**src/rtl/risc8_uart_rx_pkg.sv**
```systemverilog
// rtl/risc8_uart_rx_pkg.sv - register offsets, status bit map and receiver state encoding
package risc8_uart_rx_pkg;

   localparam logic [6:0] REG_DATA   = 7'd0;
   localparam logic [6:0] REG_STATUS = 7'd1;

   localparam int ST_NONEMPTY = 0;
   localparam int ST_OVR      = 1;
   localparam int ST_FERR     = 2;
   localparam int ST_FULL     = 7;

   typedef enum logic [1:0] {
      S_IDLE,
      S_START,
      S_DATA,
      S_STOP
   } rx_state_t;

   function automatic logic [7:0] status_byte(input logic full, input logic ferr,
                                              input logic ovr, input logic nonempty);
      logic [7:0] s;
      s              = 8'h00;
      s[ST_FULL]     = full;
      s[ST_FERR]     = ferr;
      s[ST_OVR]      = ovr;
      s[ST_NONEMPTY] = nonempty;
      return s;
   endfunction

endpackage

```
**src/rtl/risc8_fifo.sv**
```systemverilog
// rtl/risc8_fifo.sv - power-of-two FIFO with occupancy count; pop on empty is ignored,
// a push while full is accepted only when a pop frees the slot in the same cycle.
module risc8_fifo #(
   parameter int WIDTH = 8,
   parameter int DEPTH = 4
) (
   input  logic                     clk,
   input  logic                     reset,
   input  logic                     push_i,
   input  logic                     pop_i,
   input  logic [WIDTH-1:0]         wdata_i,
   output logic [WIDTH-1:0]         head_o,
   output logic                     full_o,
   output logic                     empty_o,
   output logic [$clog2(DEPTH):0]   count_o
);

   localparam int AW = $clog2(DEPTH);

   logic [WIDTH-1:0] mem_q [DEPTH];
   logic [AW-1:0]    wr_ptr_q;
   logic [AW-1:0]    rd_ptr_q;
   logic [AW:0]      count_q;
   logic [AW:0]      count_d;
   logic             do_push;
   logic             do_pop;

   assign empty_o = (count_q == '0);
   assign full_o  = (count_q == (AW+1)'(DEPTH));
   assign do_pop  = pop_i && !empty_o;
   assign do_push = push_i && (!full_o || do_pop);
   assign head_o  = mem_q[rd_ptr_q];
   assign count_o = count_q;

   always_comb begin
      count_d = count_q;
      if (do_push && !do_pop) begin
         count_d = count_q + (AW+1)'(1);
      end else if (do_pop && !do_push) begin
         count_d = count_q - (AW+1)'(1);
      end
   end

   always_ff @(posedge clk) begin
      if (do_push) begin
         mem_q[wr_ptr_q] <= wdata_i;
      end
   end

   // Pointers wrap naturally because DEPTH is a power of two.
   always_ff @(posedge clk) begin
      if (!reset) begin
         wr_ptr_q <= '0;
         rd_ptr_q <= '0;
         count_q  <= '0;
      end else begin
         if (do_push) begin
            wr_ptr_q <= wr_ptr_q + AW'(1);
         end
         if (do_pop) begin
            rd_ptr_q <= rd_ptr_q + AW'(1);
         end
         count_q <= count_d;
      end
   end

endmodule

```
**src/rtl/risc8_uart_rx.sv**
```systemverilog
// rtl/risc8_uart_rx.sv - 8N1 serial receiver with receive FIFO and data/status IO registers
module risc8_uart_rx
   import risc8_uart_rx_pkg::*;
#(
   parameter logic [6:0] BASE    = 7'h2C,
   parameter int         DIVISOR = 104,
   parameter int         DEPTH   = 4
) (
   input  logic       clk,
   input  logic       reset,
   input  logic [6:0] addr,
   input  logic       ren,
   input  logic       wen,
   input  logic [7:0] wdata,
   output logic [7:0] rdata,
   output logic       valid,
   input  logic       rx_in
);

   localparam logic [6:0]  DATA_ADDR = BASE + REG_DATA;
   localparam logic [6:0]  STAT_ADDR = BASE + REG_STATUS;
   localparam logic [15:0] CNT_HALF  = 16'(DIVISOR / 2 - 1);
   localparam logic [15:0] CNT_FULL  = 16'(DIVISOR - 1);

   rx_state_t   state_q;
   logic        sync1_q;
   logic        sync2_q;
   logic        last_q;
   logic [15:0] cnt_q;
   logic [2:0]  bit_q;
   logic [7:0]  shift_q;
   logic        push_q;
   logic        ferr_evt_q;

   logic        ovr_q;
   logic        ovr_d;
   logic        ferr_q;
   logic        ferr_d;
   logic [7:0]  rdata_q;
   logic        valid_q;

   logic        rd_data;
   logic        rd_stat;
   logic        wr_stat;
   logic        ovr_set;
   logic [7:0]  fifo_head;
   logic        fifo_full;
   logic        fifo_empty;
   logic [$clog2(DEPTH):0] fifo_count;
   logic        unused_wdata;

   assign unused_wdata = ^{wdata[7:3], wdata[0]};

   // Receive FSM samples only the synchronized line; push/error are registered pulses.
   always_ff @(posedge clk) begin
      if (!reset) begin
         sync1_q    <= 1'b1;
         sync2_q    <= 1'b1;
         last_q     <= 1'b1;
         state_q    <= S_IDLE;
         cnt_q      <= '0;
         bit_q      <= '0;
         shift_q    <= '0;
         push_q     <= 1'b0;
         ferr_evt_q <= 1'b0;
      end else begin
         sync1_q    <= rx_in;
         sync2_q    <= sync1_q;
         last_q     <= sync2_q;
         push_q     <= 1'b0;
         ferr_evt_q <= 1'b0;
         case (state_q)
            S_IDLE: begin
               if (last_q && !sync2_q) begin
                  state_q <= S_START;
                  cnt_q   <= CNT_HALF;
               end
            end
            S_START: begin
               if (cnt_q != '0) begin
                  cnt_q <= cnt_q - 16'd1;
               end else if (!sync2_q) begin
                  state_q <= S_DATA;
                  cnt_q   <= CNT_FULL;
                  bit_q   <= '0;
               end else begin
                  state_q <= S_IDLE;
               end
            end
            S_DATA: begin
               if (cnt_q != '0) begin
                  cnt_q <= cnt_q - 16'd1;
               end else begin
                  shift_q <= {sync2_q, shift_q[7:1]};
                  cnt_q   <= CNT_FULL;
                  bit_q   <= bit_q + 3'd1;
                  if (bit_q == 3'd7) begin
                     state_q <= S_STOP;
                  end
               end
            end
            S_STOP: begin
               if (cnt_q != '0) begin
                  cnt_q <= cnt_q - 16'd1;
               end else begin
                  state_q <= S_IDLE;
                  if (sync2_q) begin
                     push_q <= 1'b1;
                  end else begin
                     ferr_evt_q <= 1'b1;
                  end
               end
            end
            default: state_q <= S_IDLE;
         endcase
      end
   end

   assign rd_data = ren && (addr == DATA_ADDR);
   assign rd_stat = ren && (addr == STAT_ADDR);
   assign wr_stat = wen && (addr == STAT_ADDR);
   // A full FIFO always has a head, so any data read in the same cycle frees the slot.
   assign ovr_set = push_q && fifo_full && !rd_data;

   risc8_fifo #(
      .WIDTH(8),
      .DEPTH(DEPTH)
   ) u_fifo (
      .clk     (clk),
      .reset   (reset),
      .push_i  (push_q),
      .pop_i   (rd_data),
      .wdata_i (shift_q),
      .head_o  (fifo_head),
      .full_o  (fifo_full),
      .empty_o (fifo_empty),
      .count_o (fifo_count)
   );

   always_comb begin
      ovr_d  = ovr_q;
      ferr_d = ferr_q;
      if (wr_stat) begin
         if (wdata[ST_FERR]) ferr_d = 1'b0;
         if (wdata[ST_OVR])  ovr_d  = 1'b0;
      end
      if (ovr_set)    ovr_d  = 1'b1;
      if (ferr_evt_q) ferr_d = 1'b1;
   end

   always_ff @(posedge clk) begin
      if (!reset) begin
         ovr_q   <= 1'b0;
         ferr_q  <= 1'b0;
         rdata_q <= 8'h00;
         valid_q <= 1'b0;
      end else begin
         ovr_q   <= ovr_d;
         ferr_q  <= ferr_d;
         valid_q <= rd_data || rd_stat;
         if (rd_data) begin
            rdata_q <= fifo_empty ? 8'h00 : fifo_head;
         end else if (rd_stat) begin
            rdata_q <= status_byte(fifo_full, ferr_q, ovr_q, fifo_count != '0);
         end else begin
            rdata_q <= 8'h00;
         end
      end
   end

   assign rdata = rdata_q;
   assign valid = valid_q;

endmodule

```
**config.mk**
```make
export PLATFORM = ihp-sg13g2
export DESIGN_NAME = risc8_uart_rx
export DESIGN_NICKNAME = d
export VERILOG_FILES = /design/src/rtl/risc8_uart_rx_pkg.sv /design/src/rtl/risc8_fifo.sv /design/src/rtl/risc8_uart_rx.sv
export SDC_FILE = /design/constraint.sdc
export NUM_CORES = 1
export LEC_CHECK = 0
export ABC_AREA = 1
export BUFFER_PORTS_ARGS = -buffer_cell sg13g2_buf_1
export CAP_MARGIN = 15
export CELL_PAD_IN_SITES_DETAIL_PLACEMENT = 1
export CELL_PAD_IN_SITES_GLOBAL_PLACEMENT = 1
export CORE_MARGIN = 20
export CORE_UTILIZATION = 45
export CTS_CLUSTER_SIZE = 8
export DETAILED_ROUTE_END_ITERATION = 10
export PLACE_DENSITY = 0.8
export SYNTH_ARGS = -nofsm -noshare
export SYNTH_HDL_FRONTEND = slang
export SYNTH_HIERARCHICAL = 1
export SYNTH_SLANG_ARGS = --single-unit
```
**constraint.sdc**
```tcl
create_clock -name clk -period 4.5 [get_ports clk]
set_clock_uncertainty 0.15 [all_clocks]
set_input_delay 0.225 -clock clk [delete_from_list [all_inputs] [get_ports clk]]
set_output_delay 0.225 -clock clk [all_outputs]
set_load 0.02 [all_outputs]
```
After elaboration in Yosys (flattened, before gate mapping)

Memory sizes are Yosys's and may differ from the RTL's. A register that Yosys moved wholly into a read port is not among the register bits.
Index checks and enable logic that the tools add are counted.

Reduce and logical (&&, ||, !) cells: 35
Bitwise operators: 3
Eq/ne operators: 15
$add $sub $neg: 6
Multiplexer cells: 34

Operators by type and width:

| operator                | count |
|---|---|
| $mux W16                | 5 |
| $pmux W16 S4            | 1 |
| $mux W8                 | 3 |
| $mux W2                 | 8 |
| $reduce_bool A16 Y1     | 1 |
| $sub A16 B1 Y16 const B | 1 |
| $mux W3                 | 5 |
| $eq A7 B6 Y1 const B    | 2 |
| $ne A2 B2 Y1 const B    | 7 |
| $reduce_bool A2 Y1      | 6 |
| $logic_and A1 B1 Y1     | 10 |
| $mux W1                 | 10 |
| $pmux W2 S4             | 1 |
| $add A3 B1 Y3 const B   | 2 |
| $eq A3 B3 Y1 const B    | 2 |
| $logic_not A1 Y1        | 6 |
| $pmux W3 S2             | 1 |
| $reduce_and A2 Y1       | 3 |
| $reduce_and A5 Y1       | 1 |
| $add A2 B1 Y2 const B   | 2 |
| $eq A2 B2 Y1 const B    | 2 |
| $reduce_and A4 Y1       | 1 |
| $logic_not A3 Y1        | 1 |
| $ne A3 B3 Y1 const B    | 1 |
| other kinds (8)         | 11 |

Register bits: 52
Memory bits (writable): 32
Input bits: 20
Memories: 1

Memories:

| name         | depth | bits a word | rd ports | clocked after memory_dff | wr ports | RTL line         | RTL |
|---|---|---|---|---|---|---|---|
| u_fifo.mem_q | 4     | 8           | 1        | 1                        | 1        | risc8_fifo.sv:20 | `logic [WIDTH-1:0] mem_q [DEPTH];` |

Longest topological paths before layout

Word-level depth: 9
Mapped depth: 14
Gate-level depth less buffers: 13

By module

The synthesis kept the hierarchy.

Modules (own cells, without submodules):

| module        | cells each | times used | seq. area each (um2) | area an instance (um2) |
|---|---|---|---|---|
| risc8_uart_rx | 270        | 1          | 2204.5               | 4064.3 |
| risc8_fifo    | 218        | 1          | 2008.5               | 3612.2 |

Worst setup path after synthesis

No wires, ideal clock.

Path type: flip-flop to flip-flop
Start: reg cnt_q[0]
End: reg bit_q[1]
Buffers on the path: 0
Clock period less this slack: 1637 ps
Library setup time: 127 ps
Data arrival time: 1361 ps
Cell stages (with the launch flop): 10
Slack: 2863 ps
Path through: dfrbpq_1 > nor2_2 > nand4_1 > nor3_2 > nand4_1 > nor3_2 > nand2_2 > inv_8 > nand3_1 > a21oi_1

Longest elaborated chain between the ends: 3
Elaborated cells on any way between the ends: 4

Ends and longest elaborated chain:

| item                            | RTL line                                 | RTL |
|---|---|---|
| start, declared                 | risc8_uart_rx.sv:29                      | `logic [15:0] cnt_q;` |
| start signal, assigned          | risc8_uart_rx.sv:81                      | `cnt_q <= cnt_q - 16'd1;` |
| start signal, assigned          | risc8_uart_rx.sv:92                      | `cnt_q <= cnt_q - 16'd1;` |
| start signal, assigned          | risc8_uart_rx.sv:104                     | `cnt_q <= cnt_q - 16'd1;` |
| $reduce_bool A16 Y1 (*)         | risc8_uart_rx.sv:80, risc8_uart_rx.sv:91 |  |
| $ne A2 B2 Y1 (no line)          | --                                       |  |
| $reduce_and A4 Y1 (no line) (*) | --                                       |  |
| end signal, assigned            | risc8_uart_rx.sv:96                      | `bit_q <= bit_q + 3'd1;` |
| end, declared                   | risc8_uart_rx.sv:30                      | `logic [2:0] bit_q;` |

Every way passes the cells marked *; elsewhere a longest branch is shown, timed or not.
A chain may end at the register's enable or synchronous reset.

Worst setup path after layout

Start: reg cnt_q[0]
End: reg cnt_q[8]

Longest elaborated chain between the ends: 3
Elaborated cells on any way between the ends: 9

Ends and longest elaborated chain:

| item                                                   | RTL line             | RTL |
|---|---|---|
| $sub A16 B1 Y16 or $reduce_bool A16 Y1 (tied branches) | --                   |  |
| $mux W16, or another cell as far along                 | risc8_uart_rx.sv:103 | `if (cnt_q != '0) begin` |
| $pmux W16 S4 or $reduce_and A3 Y1 (tied branches)      | --                   |  |

Parallel ways exist; a longest one is shown, timed or not. The select of a mux whose other input is x is not followed.

==> qor.txt <==
ROUTE
-------------------------------------------------------------------------------------
Metal2 WL                                                                8030 microns
DRC violation count after routing                                                   0
Vias per Instance                                                                5.46
Number of vias in the routed layout                                              3438
Detailed Routing Iterations Pass 1                                                  4
Uppermost layer routed                                                         Metal4
Detail Route Metal4 WL                                                    333 microns
Total Metal3 wirelength after detailed routing                           5110 microns
Total length of routed wires                                             13500 microns
Post-detailed-route count of antenna-violating nets                                 0
Count of routing violations after the opening detailed-route iteration            151
Average routed wire per standard cell                                    21.4 microns

TIMING
-------------------------------------------------------------------------------------
Count of final setup violators                                                      0
RSZ-0062 raised after global routing                                            false
Pin slew with the least headroom to its limit                                0.434 ns
Minimum clock period                                                          2.36 ns
Worst setup margin                                                            2.14 ns
Total Negative Setup Slacks                                                      0 ns
Max-fanout violation count                                                          1
Final critical-path share of the clock period                                   52.5%
Fmax                                                                        0.423 GHz
Fin. Hold Viols                                                                     0
Worst rel slew slack                                                            82.7%
Final-report max-slew violation count                                               0

YOSYS
-------------------------------------------------------------------------------------
Count of warnings emitted by yosys                                                  4
Average cell area after synthesis                                          15.7 sq um
Synthesized instance count                                                        488
Count of state elements after synthesis                                            86
Most used flip-flop cell after synthesis                                     dfrbpq_1
Post-synth cell types                                                              26
Sequential element share of the synthesized area                                54.9%
Library cell occupying the most area in the post-synthesis netlist           dfrbpq_1
Biggest area contributors in the synthesized netlist                     dfrbpq_1 (55%), nand2_1 (9.5%), a21oi_1 (6.7%)
Cell area after synthesis                                                0.00768 sq mm
Area share of the largest cell type after synthesis                             54.9%

CRITICAL PATH
-------------------------------------------------------------------------------------
Worst endpoint required time                                                  4.55 ns
Crit path DAT                                                                 2.41 ns
Launch point of the worst reg-to-reg path                                cnt_q[0]$_SDFFE_PN0P_
Sort of element at the start of the critical path                            register
Crit path capture type                                                       register
Crit-path max FO                                                                    6
Cells along the critical path                                            nor2_2 -> nand4_1 -> nor3_2 -> nand4_1 -> nor3_2 -> a21oi_1 -> buf_1 -> nand2_1 -> nand2_1 -> a21oi_1
Flop2flop setup slack                                                         2.14 ns
Critical Setup Path Class                                                register to register
Standard cell with the maximum stage delay on the critical path               a21oi_1
R2r worst-path depth                                                               10
Reg-to-reg critical path endpoint                                        cnt_q[8]$_SDFFE_PN0P_
Startpoint of the most critical setup path                               cnt_q[0]$_SDFFE_PN0P_
Max stage delay on crit path                                                  0.28 ns

MIN PATH
-------------------------------------------------------------------------------------
Hold path start                                                                 reset
Hold worst-path end                                                      u_fifo/count_o[2]$_SDFFE_PN0P_
HP Class                                                                 input pin to register
Number of cells on the worst hold path                                              3

GRT
-------------------------------------------------------------------------------------
Number of antenna violations at the first check in global routing                   0
Via count of the first global-routing pass                                       3578
Largest net degree at the start of global routing                                  17
Global-route wire length before repair                                   22300 microns
GRT Resource Usage Total                                                        6.68%
Overflow after GRT                                                                  0

POWER
-------------------------------------------------------------------------------------
Maximum vdd drop                                                              2.42 mV
Leakage dissipation                                                            433 nW
Pwr/cell area                                                             219 mW/mm^2

PLACE
-------------------------------------------------------------------------------------
Final estimated routing congestion in global placement                          0.463
Minimum setup slack after placement                                           2.14 ns
Input/output buffers                                                               22
Half-perimeter wire length after placement                               10200 microns

DIE
-------------------------------------------------------------------------------------
Top-level port count                                                               29
Tap cells                                                                           0
Row Count                                                                          33
Std-Cell Core Area                                                       0.0162 sq mm
Die Span X                                                                171 microns
Starting Density                                                                47.3%
Area enclosed by the die boundary                                        0.0291 sq mm
Height of the die                                                         171 microns

CLOCKING
-------------------------------------------------------------------------------------
CTS H-Tree Depth                                                                    4
Latest clock arrival within the worst-skew pair                               0.33 ns
Number of clock sinks                                                              86
Worst-path clk slew                                                           0.04 ns
Buffer depth of the longest clock path                                              2
TritonCTS clock tree                                                            built
CTS root buffer                                                                 buf_4
Number of clock buffers inserted by TritonCTS                                      17

RUN
-------------------------------------------------------------------------------------
Maxcap violations                                                                   0

FINAL LAYOUT
-------------------------------------------------------------------------------------
Synthesis-to-finish area growth                                                 15.0%
Fraction of layout cells with a size suffix above 1                             6.03%
Count of inserted antenna diode cells                                               0
# nets final                                                                      642

RUN STATUS
-------------------------------------------------------------------------------------
Status                                                                   complete, but fails checks
Failing checks                                                           fanout limit

synth_stat cells (2+ instances only):
cell type	count
inv_1	57
xnor2_1	3
nand3b_1	3
buf_16	2
buf_1	8
tiehi	2
nor2b_1	13
nand4_1	5
nor3_1	12
nand3_1	18
a21oi_1	57
o21ai_1	49
nand2_2	9
inv_8	2
nand2_1	101
nor2_2	4
buf_8	5
nor3_2	4
nor2_1	28
a22oi_1	8
nand2b_1	8
dfrbpq_1	86
worst max-delay path, delay by kind of cell (launching register included):
family	cells	cell delay [ns]
AOI/OAI and AO/OA	2	0.39
buffers and inverters	1	0.19
DFF	1	0.21
and+or+nand+nor	7	1.28
layout make-up:
type                       count  area [sq um]
inverter                      60           354
multi-input combinational    324          2810
clock inverter                10          54.4
clock buffer                  17           392
timing repair buffer          47           377
sequential                    86          4210
fill                        1146          7400
tie                           86           624
layer usage:
layer / up-vias / global-route usage [%]
Metal1: 1852 / -
Metal2: 1527 / 18.6
Metal3: 59 / 9.22
Metal4: 0 / 0
Metal5: - / 0
stage by stage:
step / utilization [%] / hold WS (ns) / cells / power, mW / cell area [sq um]
after global routing: 54.4 / 0.0348 / 630 / 2.02 / 8830
after CTS: 54.4 / 0.0232 / 630 / 1.94 / 8830
after global placement: 51.3 / 0.107 / 599 / 1.44 / 8320
final: 54.4 / 0.0244 / 630 / 1.93 / 8830
after floorplan: - / 0.102 / 572 / 1.39 / 8290
after detailed placement: 51.3 / 0.111 / 599 / 1.46 / 8320
power by group:
part | total, mW | switching, mW | internal [mW]
clock | 0.474 | 0.199 | 0.274
combinational | 0.330 | 0.226 | 0.103
sequential | 1.13 | 0.0254 | 1.10
repair_timing:
action / 4_1_cts / 5_1_grt
setup buffers: 0 / 0
endpoints found under the hold margin: 5 / 0
hold buffers: 4 / 0
resized for setup: 0 / 0
sequential cells by signal (all words and copies together) (netlist names), 2 cells and up, named ones only:
name / count
cnt_q: 16
u_fifo/wr_ptr_q: 2
u_fifo/mem_q: 32
u_fifo/count_o: 3
rdata: 8
u_fifo/rd_ptr_q: 2
bit_q: 3
shift_q: 8
state_q: 2
layout by cell type, fill, tap and decap left out, types with 9 or more instances in the layout:
master    netlist  routed
nand3_1        18      18
a21oi_1        57      57
nor2_1         28      28
o21ai_1        49      49
nor2b_1        13      13
dfrbpq_1       86      86
tiehi           2      86
nor3_1         12      12
buf_1           8      43
buf_8           5      16
nand2_1       101     101
nand2_2         9       9
inv_1          57      67
cell families after synthesis:
kind of cell    Yosys count  synth area share [%]
compound gates          115                  13.8
xor+xnor                  3                 0.567
buf+inv                  76                  8.27
flops                    86                  54.9
other cells               2                 0.189
simple gates            206                  22.2
worst max path at each step:
stage | end | slack [ns] | cells past startpoint
floorplan | bit_q[1]$_SDFFE_PN0P_ | 2.86 | 9
global placement | cnt_q[9]$_SDFFE_PN0P_ | 2.31 | 10
detailed placement | cnt_q[8]$_SDFFE_PN0P_ | 2.14 | 10
CTS | cnt_q[8]$_SDFFE_PN0P_ | 2.13 | 10
global route | cnt_q[8]$_SDFFE_PN0P_ | 1.89 | 10
finish | cnt_q[8]$_SDFFE_PN0P_ | 2.14 | 10
No activity file was read; power rests on OpenSTA's default activity.
